**config.mk**
```make
export PLATFORM = asap7
export DESIGN_NAME = fx_mul
export DESIGN_NICKNAME = d
export VERILOG_FILES = /design/src/rtl/fx_mul.sv
export SDC_FILE = /design/constraint.sdc
export NUM_CORES = 1
export LEC_CHECK = 0
export BUFFER_PORTS_ARGS = -buffer_cell BUFx4_ASAP7_75t_R
export CORE_MARGIN = 1
export CORE_UTILIZATION = 60
export CORNER = TC
export CTS_CLUSTER_SIZE = 24
export DETAILED_ROUTE_END_ITERATION = 10
export PLACE_DENSITY_LB_ADDON = 0.05
export SKIP_CTS_REPAIR_TIMING = 1
export SYNTH_ARGS = -nofsm -noshare
export SYNTH_HDL_FRONTEND = slang
export SYNTH_SLANG_ARGS = --single-unit
```
**constraint.sdc**
```tcl
# times in ps, capacitances in fF
create_clock -name clk -period 970 [get_ports clk]
set_clock_uncertainty 5 [all_clocks]
set_input_delay 194 -clock clk [delete_from_list [all_inputs] [get_ports clk]]
set_output_delay 194 -clock clk [all_outputs]
set_load 2 [all_outputs]
```
**src/rtl/fx_mul.sv**
```systemverilog
// fx_mul: sequential shift-add multiplier of an unsigned fixed-point
// multiplicand by an unsigned integer multiplier, with saturation and rounding.
//
// Parameters:
//   IN_W  integer operand width
//   P     fractional bits of the fixed-point operand/result
//
// Ports:
//   clk    sole clock, rising edge
//   rst    synchronous active-high reset
//   start  request, sampled only while idle
//   a      multiplicand, IN_W integer bits + P fractional bits
//   b      integer multiplier, IN_W bits
//   p      saturated fixed-point product (same format as a)
//   p_int  product rounded half-up to an integer, saturated
//   ovf    product did not fit in IN_W+P bits
//   busy   operation in progress (RUN or FIN)
//   done   one-cycle completion pulse
//
// Timing: start-sampling edge -> IN_W RUN edges -> FIN edge raising done,
// i.e. IN_W+1 edges of latency regardless of operand values.
module fx_mul #(
    parameter int IN_W = 16,
    parameter int P    = 8
) (
    input  logic               clk,
    input  logic               rst,
    input  logic               start,
    input  logic [IN_W+P-1:0]  a,
    input  logic [IN_W-1:0]    b,
    output logic [IN_W+P-1:0]  p,
    output logic [IN_W-1:0]    p_int,
    output logic               ovf,
    output logic               busy,
    output logic               done
);

    localparam int PW    = IN_W + P;
    localparam int ACC_W = 2 * IN_W + P;
    localparam int CNT_W = (IN_W > 1) ? $clog2(IN_W) : 1;

    // Half an LSB of the integer part, added before truncation to round half up.
    localparam logic [PW:0] HALF = (PW + 1)'(1) << (P - 1);

    typedef enum logic [1:0] {
        IDLE = 2'd0,
        RUN  = 2'd1,
        FIN  = 2'd2
    } state_t;

    state_t              state_reg,  state_next;
    logic [ACC_W-1:0]    acc_reg,    acc_next;
    logic [ACC_W-1:0]    mcand_reg,  mcand_next;
    logic [IN_W-1:0]     mplier_reg, mplier_next;
    logic [CNT_W-1:0]    cnt_reg,    cnt_next;
    logic [PW-1:0]       p_reg,      p_next;
    logic [IN_W-1:0]     p_int_reg,  p_int_next;
    logic                ovf_reg,    ovf_next;
    logic                busy_reg,   busy_next;
    logic                done_reg,   done_next;

    // Result formatting from the finished accumulator.
    logic                res_ovf;
    logic [PW-1:0]       res_p;
    logic [PW:0]         rnd_sum;
    logic [IN_W:0]       rnd_int;
    logic [IN_W-1:0]     res_p_int;

    always_comb begin
        res_ovf   = |acc_reg[ACC_W-1:PW];
        res_p     = res_ovf ? '1 : acc_reg[PW-1:0];
        rnd_sum   = {1'b0, res_p} + HALF;
        rnd_int   = rnd_sum[PW:P];
        // A carry into bit IN_W means the rounded value no longer fits.
        res_p_int = (res_ovf || rnd_int[IN_W]) ? '1 : rnd_int[IN_W-1:0];
    end

    always_comb begin
        state_next  = state_reg;
        acc_next    = acc_reg;
        mcand_next  = mcand_reg;
        mplier_next = mplier_reg;
        cnt_next    = cnt_reg;
        p_next      = p_reg;
        p_int_next  = p_int_reg;
        ovf_next    = ovf_reg;
        done_next   = 1'b0;

        unique case (state_reg)
            IDLE: begin
                if (start) begin
                    mcand_next  = ACC_W'(a);
                    mplier_next = b;
                    acc_next    = '0;
                    cnt_next    = CNT_W'(IN_W - 1);
                    state_next  = RUN;
                end
            end
            RUN: begin
                if (mplier_reg[0]) begin
                    acc_next = acc_reg + mcand_reg;
                end
                mcand_next  = mcand_reg << 1;
                mplier_next = mplier_reg >> 1;
                cnt_next    = cnt_reg - CNT_W'(1);
                if (cnt_reg == '0) begin
                    state_next = FIN;
                end
            end
            FIN: begin
                p_next     = res_p;
                p_int_next = res_p_int;
                ovf_next   = res_ovf;
                done_next  = 1'b1;
                state_next = IDLE;
            end
            default: begin
                state_next = IDLE;
            end
        endcase

        // Registered busy tracks the state the machine is about to enter.
        busy_next = (state_next == RUN) || (state_next == FIN);
    end

    always_ff @(posedge clk) begin
        if (rst) begin
            state_reg  <= IDLE;
            acc_reg    <= '0;
            mcand_reg  <= '0;
            mplier_reg <= '0;
            cnt_reg    <= '0;
            p_reg      <= '0;
            p_int_reg  <= '0;
            ovf_reg    <= 1'b0;
            busy_reg   <= 1'b0;
            done_reg   <= 1'b0;
        end else begin
            state_reg  <= state_next;
            acc_reg    <= acc_next;
            mcand_reg  <= mcand_next;
            mplier_reg <= mplier_next;
            cnt_reg    <= cnt_next;
            p_reg      <= p_next;
            p_int_reg  <= p_int_next;
            ovf_reg    <= ovf_next;
            busy_reg   <= busy_next;
            done_reg   <= done_next;
        end
    end

    assign p     = p_reg;
    assign p_int = p_int_reg;
    assign ovf   = ovf_reg;
    assign busy  = busy_reg;
    assign done  = done_reg;

endmodule

```
Word level (Yosys, flattened, before mapping)
Cells that the tools add are included.
{"block": "classes", "reduce_logical": 8, "addsub": 3, "muxes": 15, "n_eq_ne": 6}
{"operator": "$pmux 40 s2", "n": 2}
{"operator": "$mux 40", "n": 3}
{"operator": "$add 40x40->40", "n": 1}
{"operator": "$mux 16", "n": 2}
{"operator": "$pmux 16 s2", "n": 1}
{"operator": "$add 24x8->25 const B", "n": 1}
{"operator": "$mux 24", "n": 1}
{"operator": "$reduce_or 16->1", "n": 1}
{"operator": "$pmux 4 s2", "n": 1}
{"operator": "$eq 2x1->1 const B", "n": 2}
{"operator": "$eq 2x2->1 const B", "n": 2}
{"operator": "$logic_not 4->1", "n": 1}
{"operator": "$mux 2", "n": 2}
{"operator": "$mux 4", "n": 1}
{"operator": "$ne 2x2->1 const B", "n": 2}
{"operator": "$pmux 2 s2", "n": 1}
{"operator": "$sub 4x1->4 const B", "n": 1}
{"operator": "$reduce_and 3->1", "n": 1}
{"operator": "$logic_not 2->1", "n": 1}
{"operator": "$logic_or 1x1->1", "n": 2}
{"operator": "$reduce_and 2->1", "n": 1}
{"operator": "$reduce_bool 2->1", "n": 1}
{"operator": "$mux 1", "n": 1}
{"block": "totals", "elab_cells": 42, "output_inout_bits": 43, "input_bits": 43, "ff_bits": 145}

Depth between registers and ports, before layout
Gate-level depths: netlist of run 1.
{"block": "logic_depth", "ltp_word": 5, "ltp_mapped": 12, "mapped_depth_nobuf": 11}

Worst setup path before layout of run 1
Ideal clock, no wire load.
{"block": "synth_path", "kind": "in2reg", "from": "in rst", "to": "reg acc_reg[23]", "path_stages": 7, "slack_ps": 542.8, "required_ps": 943.9, "setup_time_ps": 21.1, "t_arrival_ps": 401.1, "n_path_buf": 4, "path_cell_list": "BUFx2 OR3x1 BUFx2 BUFx2 BUFx2 OR3x1 AOI22x1"}
{"item": "start: declaration", "line_no": "27", "source": "input logic rst,"}
{"item": "end signal: assignment", "line_no": "140", "source": "acc_reg <= acc_next;"}
{"item": "end: declaration", "line_no": "52", "source": "logic [ACC_W-1:0] acc_reg, acc_next;"}

Worst setup path in the final report of run 1
{"block": "layout_path", "from": "reg state_reg[0]", "to": "reg acc_reg[22]"}
{"block": "layout_via", "elab_chain_cells": 3, "elab_cells_between_ends": 7, "classes_between": "eq/ne (3); mux (1); reduce/logical (3)"}
{"item": "start: declaration", "line_no": "51", "source": "state_t state_reg, state_next;"}
{"item": "start signal: assignment", "line_no": "139", "source": "state_reg <= state_next;"}
{"item": "$eq 2x1->1 or $logic_not 2->1 (tied branches)", "line_no": "89", "source": "unique case (state_reg)"}
{"item": "$ne 2x2->1 (no line) or $reduce_bool 2->1 (tied branches)"}
{"item": "$reduce_and 3->1 (no line)"}
Parallel ways exist; a longest one is shown, timed or not.
A chain may end at the register's enable or synchronous reset.

==> results of run 1 <==
stage by stage:
step                      total power [mW]  instance area (um2)
final                                0.582                  160
after global routing                 0.598                  160
after CTS                            0.583                  160
after detailed placement             0.401                  154
after global placement               0.400                  154
after floorplan                      0.390                  150
synth_stat cells (33+ instances only):
cell      count
AND2x2       53
AND3x1       59
AO21x1       48
AOI211x1     68
BUFx2        87
DFFHQNx1    145
INVx1       108
MAJx2        36
NAND2x1      89
OA211x2      59
OA21x2       38
OAI21x1      46
OR2x2        36
XNOR2x2      33
XOR2x2       51
per-layer routing:
metal	routed length [um]	up-vias
M3	1520	460
M1	-	4043
M4	191	76
M5	44	0
M2	1180	5776
M6	0	0
M7	0	-
how the worst max path moves through the flow:
stage                       from     endpoint  slack [ps]  cells past startpoint
floorplan                    rst  acc_reg[23]         543                      7
global placement    state_reg[0]  acc_reg[22]         408                      6
detailed placement  state_reg[0]  acc_reg[22]         402                      6
CTS                 state_reg[0]  acc_reg[22]         399                      6
global route        state_reg[0]  acc_reg[22]         371                      6
finish              state_reg[0]  acc_reg[22]         398                      6
power by group:
part	switching, mW	internal (mW)
Clock	0.0847	0.102
Combinational	0.0747	0.0825
Sequential	0.0338	0.204
Total	0.193	0.388
cell type report:
type                    instances  area share
repair buffers                 90      0.0572
clock buffers                  20      0.0269
well taps                     116      0.0211
clock inverters                12      0.0148
inverters                     108      0.0294
multi-input cells             798       0.587
flip-flops and latches        145       0.264
cells by family (layout without fill, tap and decap cells):
| group | after synthesis | count (layout) | share of synthesized area |
|---|---|---|---|
| AOI/OAI and AO/OA | 346 | 346 | 0.301 |
| and+or+nand+nor | 327 | 327 | 0.199 |
| xor gates and xnor gates | 87 | 87 | 0.0932 |
| DFF | 145 | 145 | 0.282 |
| buffers and inverters | 221 | 230 | 0.0912 |
| adders and majority gates | 38 | 38 | 0.0338 |
==> out/qor.yml, run 1 <==
finish:
  regArea_um2: 42.3
  fillerInstances: 1299
  final_common_cell: "DFFHQNx1"
  nets: 1204
  n_antenna_cell: 0
  fin_cells: 1289
  drive_gt1_frac: 0.384
  final_util: 0.650
  final_cell_mix: "DFFHQNx1 (145), INVx1 (108), NAND2x1 (89), BUFx4 (86), AOI211x1 (68)"
  multi_input_area_um2: 94.2
  syn_to_final_growth_pct: 6.85
power:
  vdd_ir_drop_max_uv: 1620
  power.density_nw_per_um2: 3630
  p_leak_nw: 149
clock_network:
  insertion_delay_ps: 87
  cts_buffers: 17
  tritoncts: "done"
  path_clk_slew_ps: 19
  cts_root_buffer: "BUFx4"
  htree_levels: 4
  numClockSinks: 145
  clk_path_buf_depth: 2
detailed_routing:
  vias: 10400
  drcViolationCount: 0
  first_iter_violations: 247
  ant_nets: 0
  wl_per_cell_um: 2.27
  routed_via_density: 8.03
  dr.pass1.iters: 4
  drt-total-wl_mm: 2.93
flow_run:
  cap_violations: 0
setup_path:
  path_cells: "INVx1 > NAND2x1 > NOR2x1 > OR3x1 > OA211x2 > AOI21x1"
  worst-path-buf-inv: 1
  critPathMaxFanout: 45
  crit_type: "reg2reg"
  end_kind: "register"
  critPathSlowestCell: "OR3x1"
  cp.arrival_ps: 636
  r2r_end: "acc_reg[22]"
  cp.required_ps: 1034
  startpoint_type: "register"
  critPathTopFamily: "simple AND/OR/NAND/NOR gates"
  r2r_setup_slack_ps: 398
  r2r_start: "state_reg[0]"
  cpPeakStageDelay_ps: 123
  worstRegToRegCells: 6
sta:
  period_minus_slack_ps: 572
  slew_violations: 0
  max-slew-margin-rel: 0.186
  tns_ps: 0
  fin_ws_ps: 398
  setup_violations: 0
  whs_ps: 47.0
  hold_viol_final: 0
  timing.fmax_ghz: 1.75
  tightest_slew_ps: 261
  rsz0062_at_grt: "no"
  fin_crit_sh: 0.589
logic_synthesis:
  synth.largest_area_cell: "DFFHQNx1"
  synthCells: 1164
  synth_area_per_cell_um2: 0.129
  ys_seq_area_frac: 0.282
  yosys_warnings: 1
  synth_area_leaders: "DFFHQNx1 (28%), AOI211x1 (7.9%), XOR2x2 (5.4%)"
  async_flop_share: 0
  synth_area_um2: 150
  synth.top_cell.area_share: 0.282
  synth_cell_types: 47
  yosys_register_bits: 145
  syn_nets: 1208
  yosys_most_used_dff: "DFFHQNx1"
grt:
  grt_overflow_total: 0
  global_route.usage.m3: 0.237
  busiest_layer: "M2"
  grt_pass1_vias: 9571
  use_m2: 0.257
  grt_use_m4: 0.0268
  gr-usage-all-layers: 0.111
  grt_max_degree: 67
  grt_pass1_wl_mm: 4.68
die:
  start_util: 0.608
  ios: 86
  dieArea_um2: 318
  die_w_um: 17.8
  die_h_um: 17.8
  core_area_um2: 247
  row_count: 58
worst_hold_path:
  hold_end: "mplier_reg[0]"
  hp-class: "reg2reg"
  min-delay-start: "mplier_reg[1]"
  hold_depth: 1
place:
  place.gp.congestion: 0.579
  numPortBuffers: 85
  dp_cells: 1257
  pre_cts_slack_ps: 402
  post-dp-hpwl_mm: 2.07
outcome:
  status: "complete, no violations"
Note: power is estimated with default switching activity, not from simulation.
==> run 2: changes to the inputs <==
Clock period 970 ps to 545 ps, I/O delays scaled along.
==> run 2 against run 1 <==
  * Count of clock-buffer cells in the layout decreased by 3
  * Core utilization is 0.30 points higher
  * Total power up 76%
  * Clock power up 70%
  * Cell count up 0.62%
  * Hold slack got worse by 5.5 ps
  * Via count shrank 0.96%
  * Cell area is 0.45% higher
  * Critical endpoint is now acc_reg[35]
  * Largest power group unchanged
  * Highest routed layer unchanged
==> out/qor.yml, run 2 (synthesized netlist as in run 1, its figures left out) <==
outcome:
  status: "complete, no violations"
worst_hold_path:
  hold_depth: 2  # +1
  min-delay-start: "rst"
  hp-class: "in2reg"
die:
  ios: 86  # unchanged
  row_count: 58  # unchanged
  dieArea_um2: 318  # unchanged
  core_area_um2: 247  # unchanged
  start_util: 0.608  # unchanged
  die_h_um: 17.8  # unchanged
  die_w_um: 17.8  # unchanged
setup_path:
  cp.required_ps: 611  # -424 ps
  crit_path_start: "acc_reg[11]"
  startpoint_type: "register"
  critPathSlowestCell: "DFFHQNx1"
  r2r_start: "acc_reg[11]"
  r2r_setup_slack_ps: 116  # -282 ps
  worstRegToRegCells: 9  # +3
  end_kind: "register"
  cpPeakStageDelay_ps: 95  # -28 ps
  cp.arrival_ps: 495  # -141 ps
  path_cells: "XOR2x2 > AND2x2 > AND5x2 > AOI221x1 > AO21x2 > AO21x2 > NAND2x1 > AO211x2 > AO221x2"
  crit_type: "reg2reg"
  cpMostUsedCell: "AO21x2"
  critPathMaxFanout: 14  # -69%
detailed_routing:
  drt-total-wl_mm: 2.94  # +0.27%
  dr.pass1.iters: 4  # unchanged
  first_iter_violations: 235  # -4.9%
  drcViolationCount: 0  # unchanged
  vias: 10300  # -0.96%
  routed_via_density: 7.91  # -1.6%
  ant_nets: 0  # unchanged
  wl_per_cell_um: 2.27  # -0.35%
grt:
  grt_pass1_vias: 9536  # -0.37%
  gr-usage-all-layers: 0.112  # +0.00103
  grt_overflow_total: 0  # unchanged
  grt_pass1_wl_mm: 4.70  # +0.32%
  grt_max_degree: 86  # +28%
clock_network:
  clk_path_buf_depth: 2  # unchanged
  cts_buffers: 17  # unchanged
  insertion_delay_ps: 87  # about the same
  tritoncts: "done"
  numClockSinks: 145  # unchanged
  htree_levels: 4  # unchanged
  path_clk_slew_ps: 18  # about the same
  cts_root_buffer: "BUFx4"
power:
  p_leak_nw: 150  # +0.48%
  power_mw: 1.02  # +76%
  p_switching_mw: 0.360  # +86%
  p_int_mw: 0.661  # +70%
  vdd_ir_drop_max_uv: 3170  # +95%
  swShare: 0.353  # +0.0204
  combPwrFrac: 0.276  # +0.006
  clkPwrFrac: 0.310  # -0.011
  power_frac_seq: 0.414  # +0.005
  power.density_nw_per_um2: 6340  # +75%
finish:
  final_common_cell: "DFFHQNx1"
  nets: 1212  # +0.66%
  drive_gt1_frac: 0.389  # +0.00417
  final_area_um2: 161  # +0.45%
  fin_cells: 1297  # +0.62%
  syn_to_final_growth_pct: 7.33
  final_cell_mix: "DFFHQNx1 (145), INVx1 (108), NAND2x1 (89), BUFx4 (86), AOI211x1 (68)"
  n_antenna_cell: 0  # unchanged
sta:
  rsz0062_at_grt: "no"
  timing.fmax_ghz: 2.33  # +33%
  fin_crit_sh: 0.787  # +0.198
  tns_ps: 0  # unchanged
  max-slew-margin-rel: 0.261  # +0.0758
  period_minus_slack_ps: 429  # -143 ps
  tightest_slew_ps: 236  # -24.2 ps
  slew_violations: 0  # unchanged
  setup_violations: 0  # unchanged
  hold_viol_final: 0  # unchanged
place:
  place.gp.congestion: 0.610  # +5.3%
  numPortBuffers: 85  # unchanged
  dp_cells: 1265  # +0.64%
  postPlaceCellArea_um2: 155  # +0.49%
  post-dp-hpwl_mm: 2.13  # +2.6%
flow_run:
  cap_violations: 0  # unchanged
## run 2: cell types whose count changed in the layout (fill, tap and decap cells not counted), moves of 2 or more
cell / previous run / this run
INVx3: 3 / 1
BUFx3: 4 / 11
BUFx24: 2 / 0
INVx6: 1 / 4
CKINVDCx10: 0 / 2
## run 2: worst paths after layout
| kind | endpoint |
|---|---|
| min reg2reg | mplier_reg[3] |
| max | acc_reg[35] |
| min | mcand_reg[17] |
| max reg2reg | acc_reg[35] |
## run 2: power groups by stage
| stage | sequential [mW] | clock [mW] | combinational [mW] |
|---|---|---|---|
| 3_3_place_gp | 0.434 | 0 | 0.280 |
| 3_5_place_dp | 0.435 | 0 | 0.281 |
| 2_1_floorplan | 0.391 | 0 | 0.302 |
| 5_1_grt | 0.426 | 0.329 | 0.295 |
| 4_1_cts | 0.423 | 0.319 | 0.282 |
| 6_report | 0.423 | 0.317 | 0.282 |
## run 2: per-layer routing
layer / global-route usage / wire length, um
M2: 0.263 / 1180
M3: 0.234 / 1500
M4: 0.0220 / 191
M5: 0.0265 / 73
M6: 0 / 0
M7: 0 / 0
## run 2: layout make-up
type	instances	area, um2
fillers	1332	85.8
inverters	108	4.72
clock inverters	15	3.30
well taps	116	3.38
repair buffers	98	9.93
flip-flops and latches	145	42.3
multi-input cells	798	94.2
clock buffers	17	3.37
## run 2: critical path: cells and delay by family (launching register included)
family,cells,cell delay (ps)
XOR/XNOR,1,51
AND/OR/NAND/NOR,3,89
flip-flops,1,95
AO/OA/AOI/OAI,5,171
## run 2: per-stage QoR
stage | worst slack, ps | hold WS [ps] | utilization
final | 116 | 41.5 | 0.653
after detailed placement | 120 | 51.5 | 0.626
after global routing | 105 | 36.7 | 0.653
after global placement | 125 | 51.5 | 0.626
after floorplan | 153 | 50.4 | -
after CTS | 119 | 38.4 | 0.653
